`src/rtl/morse_pkg.sv`:
```
// Shared constants and types for the Morse receive path.
// The element encoding and ASCII codes match the transmit side.
package morse_pkg;

    localparam logic DOT  = 1'b0;
    localparam logic DASH = 1'b1;

    // Thresholds in dot units, compared against the saturating unit counter.
    localparam logic [2:0] LETTER_GAP = 3'd3;
    localparam logic [2:0] WORD_GAP   = 3'd7;
    localparam logic [2:0] DASH_MIN   = 3'd2;

    localparam int unsigned MAX_ELEMS = 6;

    localparam logic [7:0] SPACE    = 8'h20;
    localparam logic [7:0] ERR_CHAR = 8'h3F;

    typedef enum logic [1:0] {
        StIdle,
        StMark,
        StSpaceInLetter,
        StSpaceAfterLetter
    } state_e;

endpackage

```
`src/rtl/morse_lut.sv`:
```
// Combinational Morse table: {len, pattern} -> ASCII for A-Z and 0-9.
// pattern bit 0 is the first element (0 = dot, 1 = dash); unused upper bits are zero.
module morse_lut
    import morse_pkg::*;
(
    input  logic [2:0] len,
    input  logic [5:0] pattern,
    output logic [7:0] ascii,
    output logic       valid
);

    always_comb begin
        ascii = ERR_CHAR;
        valid = 1'b1;
        case ({len, pattern})
            {3'd1, 6'b000000}: ascii = "E";
            {3'd1, 6'b000001}: ascii = "T";
            {3'd2, 6'b000010}: ascii = "A";
            {3'd2, 6'b000000}: ascii = "I";
            {3'd2, 6'b000011}: ascii = "M";
            {3'd2, 6'b000001}: ascii = "N";
            {3'd3, 6'b000001}: ascii = "D";
            {3'd3, 6'b000011}: ascii = "G";
            {3'd3, 6'b000101}: ascii = "K";
            {3'd3, 6'b000111}: ascii = "O";
            {3'd3, 6'b000010}: ascii = "R";
            {3'd3, 6'b000000}: ascii = "S";
            {3'd3, 6'b000100}: ascii = "U";
            {3'd3, 6'b000110}: ascii = "W";
            {3'd4, 6'b000001}: ascii = "B";
            {3'd4, 6'b000101}: ascii = "C";
            {3'd4, 6'b000100}: ascii = "F";
            {3'd4, 6'b000000}: ascii = "H";
            {3'd4, 6'b001110}: ascii = "J";
            {3'd4, 6'b000010}: ascii = "L";
            {3'd4, 6'b000110}: ascii = "P";
            {3'd4, 6'b001011}: ascii = "Q";
            {3'd4, 6'b001000}: ascii = "V";
            {3'd4, 6'b001001}: ascii = "X";
            {3'd4, 6'b001101}: ascii = "Y";
            {3'd4, 6'b000011}: ascii = "Z";
            {3'd5, 6'b011111}: ascii = "0";
            {3'd5, 6'b011110}: ascii = "1";
            {3'd5, 6'b011100}: ascii = "2";
            {3'd5, 6'b011000}: ascii = "3";
            {3'd5, 6'b010000}: ascii = "4";
            {3'd5, 6'b000000}: ascii = "5";
            {3'd5, 6'b000001}: ascii = "6";
            {3'd5, 6'b000011}: ascii = "7";
            {3'd5, 6'b000111}: ascii = "8";
            {3'd5, 6'b001111}: ascii = "9";
            default:           valid = 1'b0;
        endcase
    end

endmodule

```
`src/rtl/morse_decoder.sv`:
```
// Morse receiver: synchronises the key line, times marks/spaces in dot units of K cycles
// and emits one ASCII strobe per letter and one space per word gap.
module morse_decoder
    import morse_pkg::*;
#(
    parameter int unsigned K = 50
) (
    input  logic       clk_in,
    input  logic       rst,
    input  logic       key_in,
    output logic       char_valid,
    output logic [7:0] char_code,
    output logic       char_err,
    output logic       busy
);

    localparam int unsigned PW = $clog2(K);

    logic key_m, key_s, key_prev;
    logic rise, fall, key_edge;

    always_ff @(posedge clk_in or negedge rst) begin
        if (!rst) begin
            key_m    <= 1'b0;
            key_s    <= 1'b0;
            key_prev <= 1'b0;
        end else begin
            key_m    <= key_in;
            key_s    <= key_m;
            key_prev <= key_s;
        end
    end

    assign rise     = key_s & ~key_prev;
    assign fall     = ~key_s & key_prev;
    assign key_edge = rise | fall;

    // Timer. Restarting at 2 credits the edge cycle and its detect cycle, so an exact
    // n-unit interval from a keyer with the same K reaches n units before the next edge.
    logic [PW-1:0] phase_q, phase_d;
    logic [2:0]    unit_q, unit_d;

    always_comb begin
        phase_d = phase_q;
        unit_d  = unit_q;
        if (key_edge) begin
            phase_d = PW'(2);
            unit_d  = 3'd0;
        end else if (phase_q == PW'(K - 1)) begin
            phase_d = '0;
            if (unit_q != 3'd7) begin
                unit_d = unit_q + 3'd1;
            end
        end else begin
            phase_d = phase_q + PW'(1);
        end
    end

    always_ff @(posedge clk_in or negedge rst) begin
        if (!rst) begin
            phase_q <= '0;
            unit_q  <= 3'd0;
        end else begin
            phase_q <= phase_d;
            unit_q  <= unit_d;
        end
    end

    // Element register and emit control.
    logic [5:0] pattern_q, pattern_d;
    logic [2:0] elem_cnt_q, elem_cnt_d;
    logic       ovf_q, ovf_d;
    logic       word_pend_q, word_pend_d;
    logic       emit_letter, emit_word;
    logic       at_letter_gap, at_word_gap;

    assign at_letter_gap = ~key_s & ~key_edge & (unit_q == LETTER_GAP);
    assign at_word_gap   = ~key_s & ~key_edge & (unit_q == WORD_GAP);

    always_comb begin
        pattern_d   = pattern_q;
        elem_cnt_d  = elem_cnt_q;
        ovf_d       = ovf_q;
        word_pend_d = word_pend_q;
        if (fall && unit_q != 3'd0) begin
            if (elem_cnt_q == 3'(MAX_ELEMS)) begin
                ovf_d = 1'b1;
            end else begin
                pattern_d[elem_cnt_q] = (unit_q >= DASH_MIN) ? DASH : DOT;
                elem_cnt_d            = elem_cnt_q + 3'd1;
            end
        end
        if (emit_letter) begin
            pattern_d   = '0;
            elem_cnt_d  = 3'd0;
            ovf_d       = 1'b0;
            word_pend_d = 1'b1;
        end
        if (emit_word) begin
            word_pend_d = 1'b0;
        end
    end

    always_ff @(posedge clk_in or negedge rst) begin
        if (!rst) begin
            pattern_q   <= '0;
            elem_cnt_q  <= 3'd0;
            ovf_q       <= 1'b0;
            word_pend_q <= 1'b0;
        end else begin
            pattern_q   <= pattern_d;
            elem_cnt_q  <= elem_cnt_d;
            ovf_q       <= ovf_d;
            word_pend_q <= word_pend_d;
        end
    end

    // Emit FSM.
    state_e state_q, state_d;

    always_ff @(posedge clk_in or negedge rst) begin
        if (!rst) begin
            state_q <= StIdle;
        end else begin
            state_q <= state_d;
        end
    end

    always_comb begin
        state_d = state_q;
        unique case (state_q)
            StIdle: begin
                if (rise) state_d = StMark;
            end
            StMark: begin
                if (fall) state_d = StSpaceInLetter;
            end
            StSpaceInLetter: begin
                if (rise) begin
                    state_d = StMark;
                end else if (at_letter_gap) begin
                    // A glitch-only space still owes a word gap if a letter preceded it.
                    state_d = (elem_cnt_q != 3'd0 || word_pend_q) ? StSpaceAfterLetter : StIdle;
                end
            end
            StSpaceAfterLetter: begin
                if (rise) begin
                    state_d = StMark;
                end else if (at_word_gap) begin
                    state_d = StIdle;
                end
            end
            default: state_d = StIdle;
        endcase
    end

    always_comb begin
        emit_letter = 1'b0;
        emit_word   = 1'b0;
        unique case (state_q)
            StSpaceInLetter:    emit_letter = at_letter_gap && (elem_cnt_q != 3'd0);
            StSpaceAfterLetter: emit_word   = at_word_gap && word_pend_q;
            default: begin
                emit_letter = 1'b0;
                emit_word   = 1'b0;
            end
        endcase
    end

    // Lookup and registered character outputs.
    logic [7:0] lut_ascii;
    logic       lut_valid;

    morse_lut u_lut (
        .len     (elem_cnt_q),
        .pattern (pattern_q),
        .ascii   (lut_ascii),
        .valid   (lut_valid)
    );

    logic       char_valid_q;
    logic [7:0] char_code_q;
    logic       char_err_q;

    always_ff @(posedge clk_in or negedge rst) begin
        if (!rst) begin
            char_valid_q <= 1'b0;
            char_code_q  <= 8'h00;
            char_err_q   <= 1'b0;
        end else begin
            char_valid_q <= emit_letter | emit_word;
            if (emit_letter) begin
                char_code_q <= (lut_valid && !ovf_q) ? lut_ascii : ERR_CHAR;
                char_err_q  <= ~(lut_valid && !ovf_q);
            end else if (emit_word) begin
                char_code_q <= SPACE;
                char_err_q  <= 1'b0;
            end
        end
    end

    assign char_valid = char_valid_q;
    assign char_code  = char_code_q;
    assign char_err   = char_err_q;
    assign busy       = (elem_cnt_q != 3'd0);

endmodule
```
`config.mk`:
```
export PLATFORM = asap7
export DESIGN_NAME = morse_decoder
export DESIGN_NICKNAME = d
export VERILOG_FILES = /design/src/rtl/morse_pkg.sv /design/src/rtl/morse_lut.sv /design/src/rtl/morse_decoder.sv
export SDC_FILE = /design/constraint.sdc
export NUM_CORES = 1
export LEC_CHECK = 0
export ABC_CLOCK_PERIOD_IN_PS = 200
export BUFFER_PORTS_ARGS = -buffer_cell BUFx2_ASAP7_75t_R
export CAP_MARGIN = 0
export CORE_MARGIN = 2
export CORE_UTILIZATION = 55
export CORNER = BC
export CTS_CLUSTER_DIAMETER = 25
export DETAILED_ROUTE_END_ITERATION = 8
export GPL_ROUTABILITY_DRIVEN = 1
export PLACE_DENSITY_LB_ADDON = 0.12
export SETUP_SLACK_MARGIN = 2.0
export SYNTH_ARGS = -nofsm -noshare
export SYNTH_HDL_FRONTEND = slang
export SYNTH_SLANG_ARGS = --single-unit
export TNS_END_PERCENT = 30
```
`constraint.sdc`:
```
# times in ps, capacitances in fF
create_clock -name clk_in -period 200 [get_ports clk_in]
set_input_delay 50 -clock clk_in [delete_from_list [all_inputs] [get_ports clk_in]]
set_output_delay 50 -clock clk_in [all_outputs]
set_load 5 [all_outputs]
```
==> results of run 1 <==
-- power groups by stage --
| stage | Sequential [mW] | Clock, mW | Combinational (mW) |
|---|---|---|---|
| after floorplan | 0.185 | 0 | 0.0333 |
| after global placement | 0.182 | 0 | 0.0500 |
| after detailed placement | 0.182 | 0 | 0.0508 |
| after CTS | 0.177 | 0.143 | 0.0511 |
| after global routing | 0.178 | 0.152 | 0.0545 |
| final | 0.177 | 0.144 | 0.0517 |
-- layout make-up --
type	instances	area share
Inverter	34	0.0339
Timing Repair Buffer	94	0.183
Clock inverter	3	0.00529
Multi-Input combinational cell	185	0.425
Tap cell	58	0.0361
Clock buffer	5	0.00779
Sequential cell	34	0.275
Tie cell	35	0.0327
-- flip-flops by register name (all words and copies together) (netlist names) --
signal and flops:
char_code 7, char_err 1, char_valid 1, elem_cnt_q 3
key_m 1, key_prev 1, key_s 1, ovf_q 1
pattern_q 6, phase_q 6, state_q 2, unit_q 3
word_pend_q 1
-- synth_stat cells, types with 4 or more instances --
cell / n
AO21x1: 14
OR4x1: 12
BUFx6f: 4
NOR2x1: 8
AND3x1: 21
NAND2x1: 21
OA211x2: 7
AND4x2: 5
OA21x2: 8
OR2x2: 7
AOI22x1: 5
OR3x1: 15
OR5x1: 5
BUFx2: 9
OAI21x1: 9
AND4x1: 7
AND2x2: 12
DFFASRHQNx1: 34
INVx1: 32
AOI21x1: 10
-- stage by stage --
| step | std cells | instance area (um^2) | power [mW] |
|---|---|---|---|
| CTS | 443 | 46.2 | 0.371 |
| finish | 448 | 46.8 | 0.372 |
| floorplan | 305 | 36.7 | 0.218 |
| detailed placement | 429 | 44.3 | 0.233 |
| global route | 448 | 46.8 | 0.384 |
| global placement | 429 | 44.3 | 0.232 |
-- cell families (layout without fill, tap and decap cells) --
kind of cell,count (synthesis),count (layout)
simple gates,121,121
compound gates,61,61
buf+inv,51,136
flops,34,34
xor+xnor,3,3
other cells,2,35
-- routing by layer --
layer	routed length (um)	vias up	part of all wire
M6	0	0	0
M3	423	179	0.53
M1	-	1160	-
M5	10	0	0.013
M2	292	1625	0.37
M4	72	11	0.090
M7	0	-	0
-- repair_timing --
action | in CTS | in global routing
gates resized for setup | 7 | 5
setup endpoints to repair | 10 | 14
pin swaps | 15 | 1
hold endpoints to repair | 0 | 0
setup buffers | 6 | 5
gates cloned | 0 | 0
-- worst max-delay path by stage --
stage / cells after the start / endpoint / from / slack [ps]
global placement: 7 / char_code[2] / pattern_q[4] / -19
global route: 8 / char_code[3] / elem_cnt_q[0] / -29
CTS: 9 / char_code[3] / elem_cnt_q[1] / -22
floorplan: 8 / char_code[3] / pattern_q[3] / -22
finish: 9 / char_code[3] / elem_cnt_q[1] / -24
detailed placement: 8 / char_code[2] / elem_cnt_q[0] / -21
==> impl_results.md, run 1 <==
* Chip width at 12.0 um
* Max_slew headroom at 0.634
* Slew @ Worst Pin at 117 ps
* Maximum root-to-sink buffer count at 2
* Highest-delay cell along the critical path: DFFASRHQNx1
* Synth area leader: DFFASRHQNx1
* R2r setup slk at -24 ps
* Hold_sp: key_in
* Max-capacitance violation count at 0
* Cells after Synth at 272
* Leak pwr at 34.1 nW
* Max Freq at 4460 MHz
* Final WS setup at -24.4 ps
* Compound-Gate Fraction of Synth Area at 0.197
* Dpl ws at -20.6 ps
* Worst hold margin at 6.51 ps
* WL final at 799 um
* RR Endpoint: char_code[3]
* Violations in the final reports: setup timing
* Internal power at 0.233 mW
* Ant diodes at 0
* Clock root buffer: BUFx2
* CP dominant cell by count: AND4x1
* Drt pass-1 iters at 3
* IO buf count at 12
* Slew Limit Fails at 0
* RePlAce Congestion at 0.566
* Combinational power share at 0.139
* Top post-synthesis cells by area: DFFASRHQNx1 37%, AND3x1 5.2%, NAND2x1 5.2%
* Largest family of logic cells by synthesized area: simple AND/OR/NAND/NOR gates
* Adder-cell share of the synthesized area at 0
* GRT overflow at 0
* P_sw at 0.139 mW
* Fillers at 349
* Vias per cell at 6.64
* Setup CP Type: reg -> reg
* Post-synth cell types at 37
* M4 usage at 0.0121
* Pin count of the biggest net entering global routing at 35
* Setup TNS at -162 ps
* Fin util at 0.753
* Core region area at 62.2 um^2
* Synth top area share at 0.366
* Commonest cells after routing, fill and taps aside: 74 x BUFx3, 34 x DFFASRHQNx1, 34 x TIEHIx1
* DR WL/cell at 1.78 um
* Maximum VDD drop at 2380 uV
* Cell Chain, Critical Path: BUFx3, BUFx6f, AND4x1, AND3x1, AOI22x1, AND4x1, AND4x2, OA21x2, AO221x2
* Hold-critical path depth at 1
* Commonest non-fill, non-tap cell in the layout: BUFx3
* HP Class: in -> reg
* TritonCTS Buffers at 5
* Crit-path max cell delay at 50 ps
* Initial core utilization at 0.567
* CTS Hold Buffers Added at 0
* CP required at 227 ps
* Critical Path Fanout Max at 6
* Gr busiest metal: M2
* Clock Skew at 3.83 ps
* Mean Syn Cell Area at 0.130 um^2
* Post-route ant nets at 0
* Crit share post-route at 1.12
* Yosys warns at 1
* RSZ-0062 raised after global routing: yes
* FFs w/ async S/R, synth at 1.00
* DRC errors left at 0
* CTS H-tree lvls at 2
* Worst-Skew Late Latency at 39 ps
* Tmin final at 224 ps
* Sequential element share of the synthesized area at 0.366
* Routed via count at 2975
* Outcome: finished, violations left
* Ports at 14
* Worst-path clk slew at 27 ps
* Vias in the first global route at 2841
* Post-DP HPWL at 616 um
* Sequential Power Share at 0.475
* Xor and xnor area share after synthesis at 0.0137
* Number of DRC markers in iteration 0 at 101
* Total track usage at 0.0670
* Primary FF master, synth: DFFASRHQNx1
* Clock sink count at 34
* Register area at 12.9 um^2
* Layout area overhead at 32.9%
* Hold EP: key_m
* Mapped cell area at 35.2 um^2
* CP Buf/Inv Count at 2
* Final Hold Vio Count at 0
* Global-route M2 utilization at 0.150
* CTS tree: built
* Setup Viol. Count Final at 9
* Rows at 29
* Clock network power share at 0.386
* Die Ht at 12.0 um
* Area of the multi-input gates at 19.9 um^2
* First-pass GRT wire length at 1320 um
* Cell Pwr Density at 7950 nW/um^2
* M3 usage at 0.147
* Die area at 144 um^2
* Delay-heaviest family, CP: simple AND/OR/NAND/NOR gates
* FF+latch count, synth at 34
* Post-synthesis simple-gate area fraction at 0.330
* Register-to-Register Path Depth at 9
* Final net count at 392
* Reg2reg start: elem_cnt_q[1]
* Crit. End Element: flop
* WP data arrival at 251 ps
* Sw Share at 0.374
* CP startpoint kind: flop
* Share of layout cells above drive strength 1 at 0.405
Power figures use the tool's default switching activity.
==> inputs of run 2 (changes only) <==
ABC_CLOCK_PERIOD_IN_PS = unset   (was 200)
CORE_UTILIZATION = 61   (was 55)
PLACE_DENSITY = 0.88   (was unset)
PLACE_DENSITY_LB_ADDON = unset   (was 0.12)
clock period = 215 ps   (was 200 ps; I/O delays follow)
==> run 2 against run 1 <==
The flow still finishes with violations (setup timing); clock power decreased by 8%; combinational power fell by 8.3%; non-clock buffer count shrank 19; highest routed layer unchanged.
==> impl_results.md, run 2 (synthesis results as in run 1) <==
* Chip width at 11.6 um (-3.4%)
* Maximum VDD drop at 3030 uV (+27%)
* HP Class: in -> reg
* CTS tree: built
* Slew @ Worst Pin at 107 ps (-10.4 ps)
* Routed via count at 3091 (+3.9%)
* Initial core utilization at 0.644 (+0.0770)
* CP Buf/Inv Count at 5 (+3)
* Number of DRC markers in iteration 0 at 74 (-27%)
* First-pass GRT wire length at 1330 um (+0.91%)
* DR WL/cell at 1.91 um (+7.1%)
* CTS H-tree lvls at 2 (unchanged)
* Max-capacitance violation count at 0 (unchanged)
* RSZ-0062 raised after global routing: yes
* Commonest cells after routing, fill and taps aside: 52 x BUFx3, 34 x DFFASRHQNx1, 34 x TIEHIx1
* Worst-path clk slew at 27 ps (about the same)
* Highest-delay cell along the critical path: DFFASRHQNx1
* Post-route ant nets at 0 (unchanged)
* P_sw at 0.129 mW (-7.5%)
* Setup Viol. Count Final at 9 (unchanged)
* Ant diodes at 0 (unchanged)
* Max Freq at 4340 MHz (-2.6%)
* DRC errors left at 0 (unchanged)
* IO buf count at 12 (unchanged)
* Maximum root-to-sink buffer count at 2 (unchanged)
* Cell Chain, Critical Path: BUFx6f, BUFx12f, INVx8, BUFx6f, AND4x2, OA21x2, AOI211x1, BUFx3, AND4x2, OAI22x1, OR2x6
* Die area at 135 um^2 (-6.6%)
* Worst-Skew Late Latency at 40 ps (about the same)
* Final net count at 373 (-4.8%)
* Delay-heaviest family, CP: buffers and inverters
* RePlAce Congestion at 0.599 (+5.8%)
* Clock root buffer: BUFx2
* Violations in the final reports: setup timing
* Placed Area at 42.1 um^2 (-4.8%)
* CP startpoint kind: flop
* Final instance area at 45.4 um^2 (-2.9%)
* Share of layout cells above drive strength 1 at 0.375 (-0.0305)
* Crit-path max cell delay at 46 ps (-4 ps)
* Commonest non-fill, non-tap cell in the layout: BUFx3
* Layout area overhead at 29.0%
* Crit. End Element: flop
* GRT overflow at 0 (unchanged)
* Clock Skew at 4.32 ps (+0.492 ps)
* Sw Share at 0.373 (-0.000738)
* Combinational power share at 0.137 (-0.002)
* Slew Limit Fails at 0 (unchanged)
* Max reg flops at 7 (unchanged)
* Ports at 14 (unchanged)
* CP required at 242 ps (+15 ps)
* Tmin final at 230 ps (+5.90 ps)
* Cell Pwr Density at 7590 nW/um^2 (-4.5%)
* Pin count of the biggest net entering global routing at 35 (unchanged)
* Internal power at 0.216 mW (-7.2%)
* Die Ht at 11.6 um (-3.4%)
* Rows at 27 (-6.9%)
* Total track usage at 0.0740 (+0.00700)
* Post-DP HPWL at 566 um (-8.1%)
* Setup CP Type: reg -> reg
* Drt pass-1 iters at 4 (+1)
* Fin util at 0.831 (+0.0773)
* Leak pwr at 32.6 nW (-4.5%)
* Final WS setup at -15.3 ps (+9.10 ps)
* Vias per cell at 7.27 (+9.5%)
* Critical Path Fanout Max at 6 (unchanged)
* Clock sink count at 34 (unchanged)
* Sequential Power Share at 0.477 (+0.002)
* WL final at 812 um (+1.6%)
* Clock network power share at 0.386 (about the same)
* WP data arrival at 257 ps (+6 ps)
* CTS Hold Buffers Added at 0 (unchanged)
* TritonCTS Buffers at 5 (unchanged)
* Max_slew headroom at 0.667 (+0.0326)
* Outcome: finished, violations left
* Vias in the first global route at 2789 (-1.8%)
* Dpl ws at -5.67 ps (+14.9 ps)
* Crit share post-route at 1.07 (-0.0508)
* Final Hold Vio Count at 0 (unchanged)
* Core region area at 54.7 um^2 (-12%)
-- run 2: cell count changes in the layout (fill, tap and decap cells not counted), moves of 2 or more --
cell / previous run / this run
BUFx12f: 0 / 2
AND3x1: 21 / 19
BUFx3: 74 / 52
NAND2x2: 3 / 1
NAND2x1: 19 / 21
-- run 2: power by group through the flow --
stage	sequential, mW	combinational [mW]	clock (mW)
final	0.164	0.0474	0.133
after global routing	0.165	0.0500	0.143
after CTS	0.164	0.0466	0.133
after detailed placement	0.169	0.0463	0
after global placement	0.169	0.0456	0
after floorplan	0.172	0.0310	0
-- run 2: repair_timing --
item	CTS	global route
pin swaps	12	13
gates cloned	0	0
gates resized for setup	16	6
setup buffers	12	3
setup endpoints to repair	8	10
-- run 2: stage by stage --
step | setup TNS (ps) | instances | hold slack, ps | power, mW
2_1_floorplan | -16.6 | 305 | 30.8 | 0.203
3_3_place_gp | -4.90 | 402 | 31.0 | 0.215
5_1_grt | -121 | 425 | 7.43 | 0.358
3_5_place_dp | -9.81 | 402 | 32.8 | 0.216
6_report | -95.5 | 425 | 10.1 | 0.345
4_1_cts | -44.9 | 422 | 10.4 | 0.344
-- run 2: metal layers --
layer | track usage | vias to the layer above | wire (um)
M1 | - | 1122 | -
M2 | 0.159 | 1670 | 269
M3 | 0.166 | 284 | 430
M4 | 0.0170 | 15 | 102
M5 | 0.0130 | 0 | 10
M6 | 0 | 0 | 0
M7 | 0 | - | 0
-- run 2: worst paths after layout --
| path | depth (start not counted) | endpoint | start | slack, ps |
|---|---|---|---|---|
| min in group asynchronous | 1 | phase_q[5] | rst | 28 |
| worst max register to register | 11 | char_code[2] | elem_cnt_q[0] | -15 |
| max in group asynchronous | 1 | pattern_q[2] | rst | 163 |
| worst min register to register | 1 | key_s | key_m | 33 |
| worst max-delay path | 11 | char_code[2] | elem_cnt_q[0] | -15 |
| worst min-delay path | 1 | key_m | key_in | 10 |
-- run 2: worst reg2reg max path, delay by kind of cell, from the launching register on --
kind,cells,stage delay [ps]
buf+inv,5,75
compound gates,3,40
simple gates,3,57
flops,1,46
-- run 2: layout make-up --
cell class / instances / area (um^2)
inverter: 34 / 1.66
clock inverter: 3 / 0.248
sequential: 34 / 12.9
tie: 35 / 1.53
timing repair buffer: 75 / 7.33
multi-input combinational: 185 / 19.8
clock buffer: 5 / 0.365
fill: 225 / 9.27
tap: 54 / 1.57
==> inputs of run 3 (changes only) <==
--- a/config.mk
+++ b/config.mk
@@ -8,6 +8,8 @@
 export BUFFER_PORTS_ARGS = -buffer_cell BUFx2_ASAP7_75t_R
 export CAP_MARGIN = 0
+export CELL_PAD_IN_SITES_DETAIL_PLACEMENT = 1
+export CELL_PAD_IN_SITES_GLOBAL_PLACEMENT = 2
 export CORE_MARGIN = 2
-export CORE_UTILIZATION = 61
+export CORE_UTILIZATION = 41
 export CORNER = BC
 export CTS_CLUSTER_DIAMETER = 25
--- a/constraint.sdc
+++ b/constraint.sdc
@@ -3,3 +3,3 @@
 set_input_delay 53.75 -clock clk_in [delete_from_list [all_inputs] [get_ports clk_in]]
 set_output_delay 53.75 -clock clk_in [all_outputs]
-set_load 5 [all_outputs]
+set_load 0.5 [all_outputs]
==> run 3 against run 2 <==
The run still ends with setup timing unresolved; largest power group unchanged; largest cell class unchanged; via count fell by 5.5%; fmax is 0.37% lower; worst setup slack worse by 0.85 ps; final cell count is 5.2% higher; sequential share of layout area fell by 0.45 points; critical path depth is 5 lower; hold slack got worse by 0.35 ps; combinational power shrank 1%; register-to-register slack hardly changed; sequential power is essentially flat.
==> impl_results.md, run 3 (synthesis results as in run 1) <==
* Vias in the first global route at 2876 (+3.1%)
* Crit-path max cell delay at 47 ps (about the same)
* Clock Skew at 3.55 ps (-0.767 ps)
* Total chip power at 0.344 mW (-0.13%)
* Final Hold Vio Count at 0 (unchanged)
* Commonest cells after routing, fill and taps aside: 65 x BUFx3, 34 x DFFASRHQNx1, 34 x TIEHIx1
* Pin count of the biggest net entering global routing at 35 (unchanged)
* Routed via count at 2920 (-5.5%)
* WL final at 883 um (+8.7%)
* Fin util at 0.565 (-0.266)
* GRT overflow at 0 (unchanged)
* RSZ-0062 raised after global routing: yes
* WP data arrival at 177 ps (-80 ps)
* Chip width at 13.3 um (+14%)
* Clock sink count at 34 (unchanged)
* Delay-heaviest family, CP: buffers and inverters
* HP Class: in -> reg
* Outcome: finished, violations left
* CTS Hold Buffers Added at 0 (unchanged)
* Drt pass-1 iters at 3 (-1)
* CTS tree: built
* Cell Chain, Critical Path: BUFx3, BUFx3, AND3x1, BUFx3, INVx2, BUFx3
* Tmin final at 231 ps (+0.847 ps)
* Core region area at 81.8 um^2 (+49%)
* Slew @ Worst Pin at 116 ps (+9.47 ps)
* Total track usage at 0.0596 (-0.0144)
* Ant diodes at 0 (unchanged)
* CP Buf/Inv Count at 5 (unchanged)
* Die Ht at 13.3 um (+14%)
* Crit share post-route at 1.08 (+0.00394)
* Critical Path Fanout Max at 6 (unchanged)
* WL M2 at 351 um (+30%)
* WL M3 at 474 um (+10%)
* Highest-delay cell along the critical path: DFFASRHQNx1
* Ports at 14 (unchanged)
* Clock root buffer: BUFx2
* Die area at 176 um^2 (+31%)
* Max reg flops at 7 (unchanged)
* Leak pwr at 32.8 nW (+0.76%)
* Layout area overhead at 31.1%
* Max Freq at 4330 MHz (-0.37%)
* DRC errors left at 0 (unchanged)
* CP required at 161 ps (-80 ps)
* Max-capacitance violation count at 0 (unchanged)
* Post-route ant nets at 0 (unchanged)
* First-pass GRT wire length at 1410 um (+5.8%)
* Setup CP Type: reg -> out
* Cell Pwr Density at 7460 nW/um^2 (-1.7%)
* CTS H-tree lvls at 2 (unchanged)
* Maximum VDD drop at 2900 uV (-4.3%)
* DR WL/cell at 1.98 um (+3.4%)
* Register area at 12.9 um^2 (unchanged)
* Worst-path clk slew at 27 ps (about the same)
* Rows at 33 (+22%)
* Final net count at 383 (+2.7%)
* Number of DRC markers in iteration 0 at 113 (+53%)
* Max_slew headroom at 0.637 (-0.0296)
* Slew Limit Fails at 0 (unchanged)
* RePlAce Congestion at 0.608 (+1.5%)
* Crit. End Element: output port
* Area of the multi-input gates at 19.8 um^2 (about the same)
* CP dominant cell by count: BUFx3
* Fillers at 612 (+170%)
* Maximum root-to-sink buffer count at 2 (unchanged)
* Final WS setup at -16.2 ps (-0.847 ps)
* Violations in the final reports: setup timing
* Post-DP HPWL at 641 um (+13%)
* Setup Viol. Count Final at 8 (-1)
* Share of layout cells above drive strength 1 at 0.388 (+0.0138)
* Worst-Skew Late Latency at 40 ps (about the same)
* Initial core utilization at 0.431 (-0.213)
* Vias per cell at 6.53 (-10%)
* DR WL M4 at 48 um (-53%)
* CP startpoint kind: flop
* IO buf count at 12 (unchanged)
* Commonest non-fill, non-tap cell in the layout: BUFx3
* TritonCTS Buffers at 5 (unchanged)
==> run 3: cell count changes in the layout (fill, tap and decap cells not counted), sizes merged <==
cell | before | now
BUF | 80 | 90
==> run 3: cell type report <==
cell class | instances | area share
tie | 35 | 0.0332
timing repair buffer | 85 | 0.169
sequential | 34 | 0.279
tap | 66 | 0.0417
clock buffer | 5 | 0.00789
multi-input combinational | 185 | 0.429
inverter | 34 | 0.0344
clock inverter | 3 | 0.00537
==> run 3: worst paths after layout <==
path | depth (start not counted) | to | slack (ps) | start
setup reg to reg | 9 | char_code[3] | -14 | elem_cnt_q[1]
setup / recovery | 6 | busy | -16 | elem_cnt_q[1]
min in group asynchronous | 1 | phase_q[5] | 26 | rst
max in group asynchronous | 1 | pattern_q[3] | 158 | rst
hold / removal | 1 | key_m | 10 | key_in
hold reg to reg | 1 | key_s | 32 | key_m
==> run 3: report_power, final <==
| part | switching (mW) | internal (mW) |
|---|---|---|
| Sequential | 0.00888 | 0.156 |
| Combinational | 0.0271 | 0.0196 |
| Clock | 0.0925 | 0.0407 |
==> run 3: worst reg2reg max path: cells and delay by family (launching register included) <==
kind / cells / stage delay [ps]
flops: 1 / 47
compound gates: 3 / 49
buf+inv: 2 / 36
simple gates: 4 / 85
==> run 3: repair_timing <==
action	4_1_cts	5_1_grt
gates cloned	0	0
pin swaps	1	1
gates resized for setup	9	2
endpoints found under the setup margin	8	8
setup buffers	13	3
==> run 3: routing by layer <==
| layer | GRT usage | up-vias | part of all wire |
|---|---|---|---|
| M1 | - | 1142 | - |
| M2 | 0.134 | 1661 | 0.40 |
| M3 | 0.129 | 106 | 0.54 |
| M4 | 0.0145 | 11 | 0.054 |
| M5 | 0.00798 | 0 | 0.0091 |
| M6 | 0 | 0 | 0 |
| M7 | 0 | - | 0 |
==> run 3: per-stage QoR <==
stage,worst slack [ps],hold WS [ps],TNS [ps],area (um^2),std cells
finish,-16.2,9.72,-87.5,46.2,447
global placement,-8.20,31.1,-26.6,43.3,423
detailed placement,-9.53,31.3,-35.8,43.3,423
global route,-21.6,6.72,-128,46.2,447
CTS,-12.6,9.40,-64.7,45.7,444
floorplan,-7.38,30.8,-16.6,36.7,305
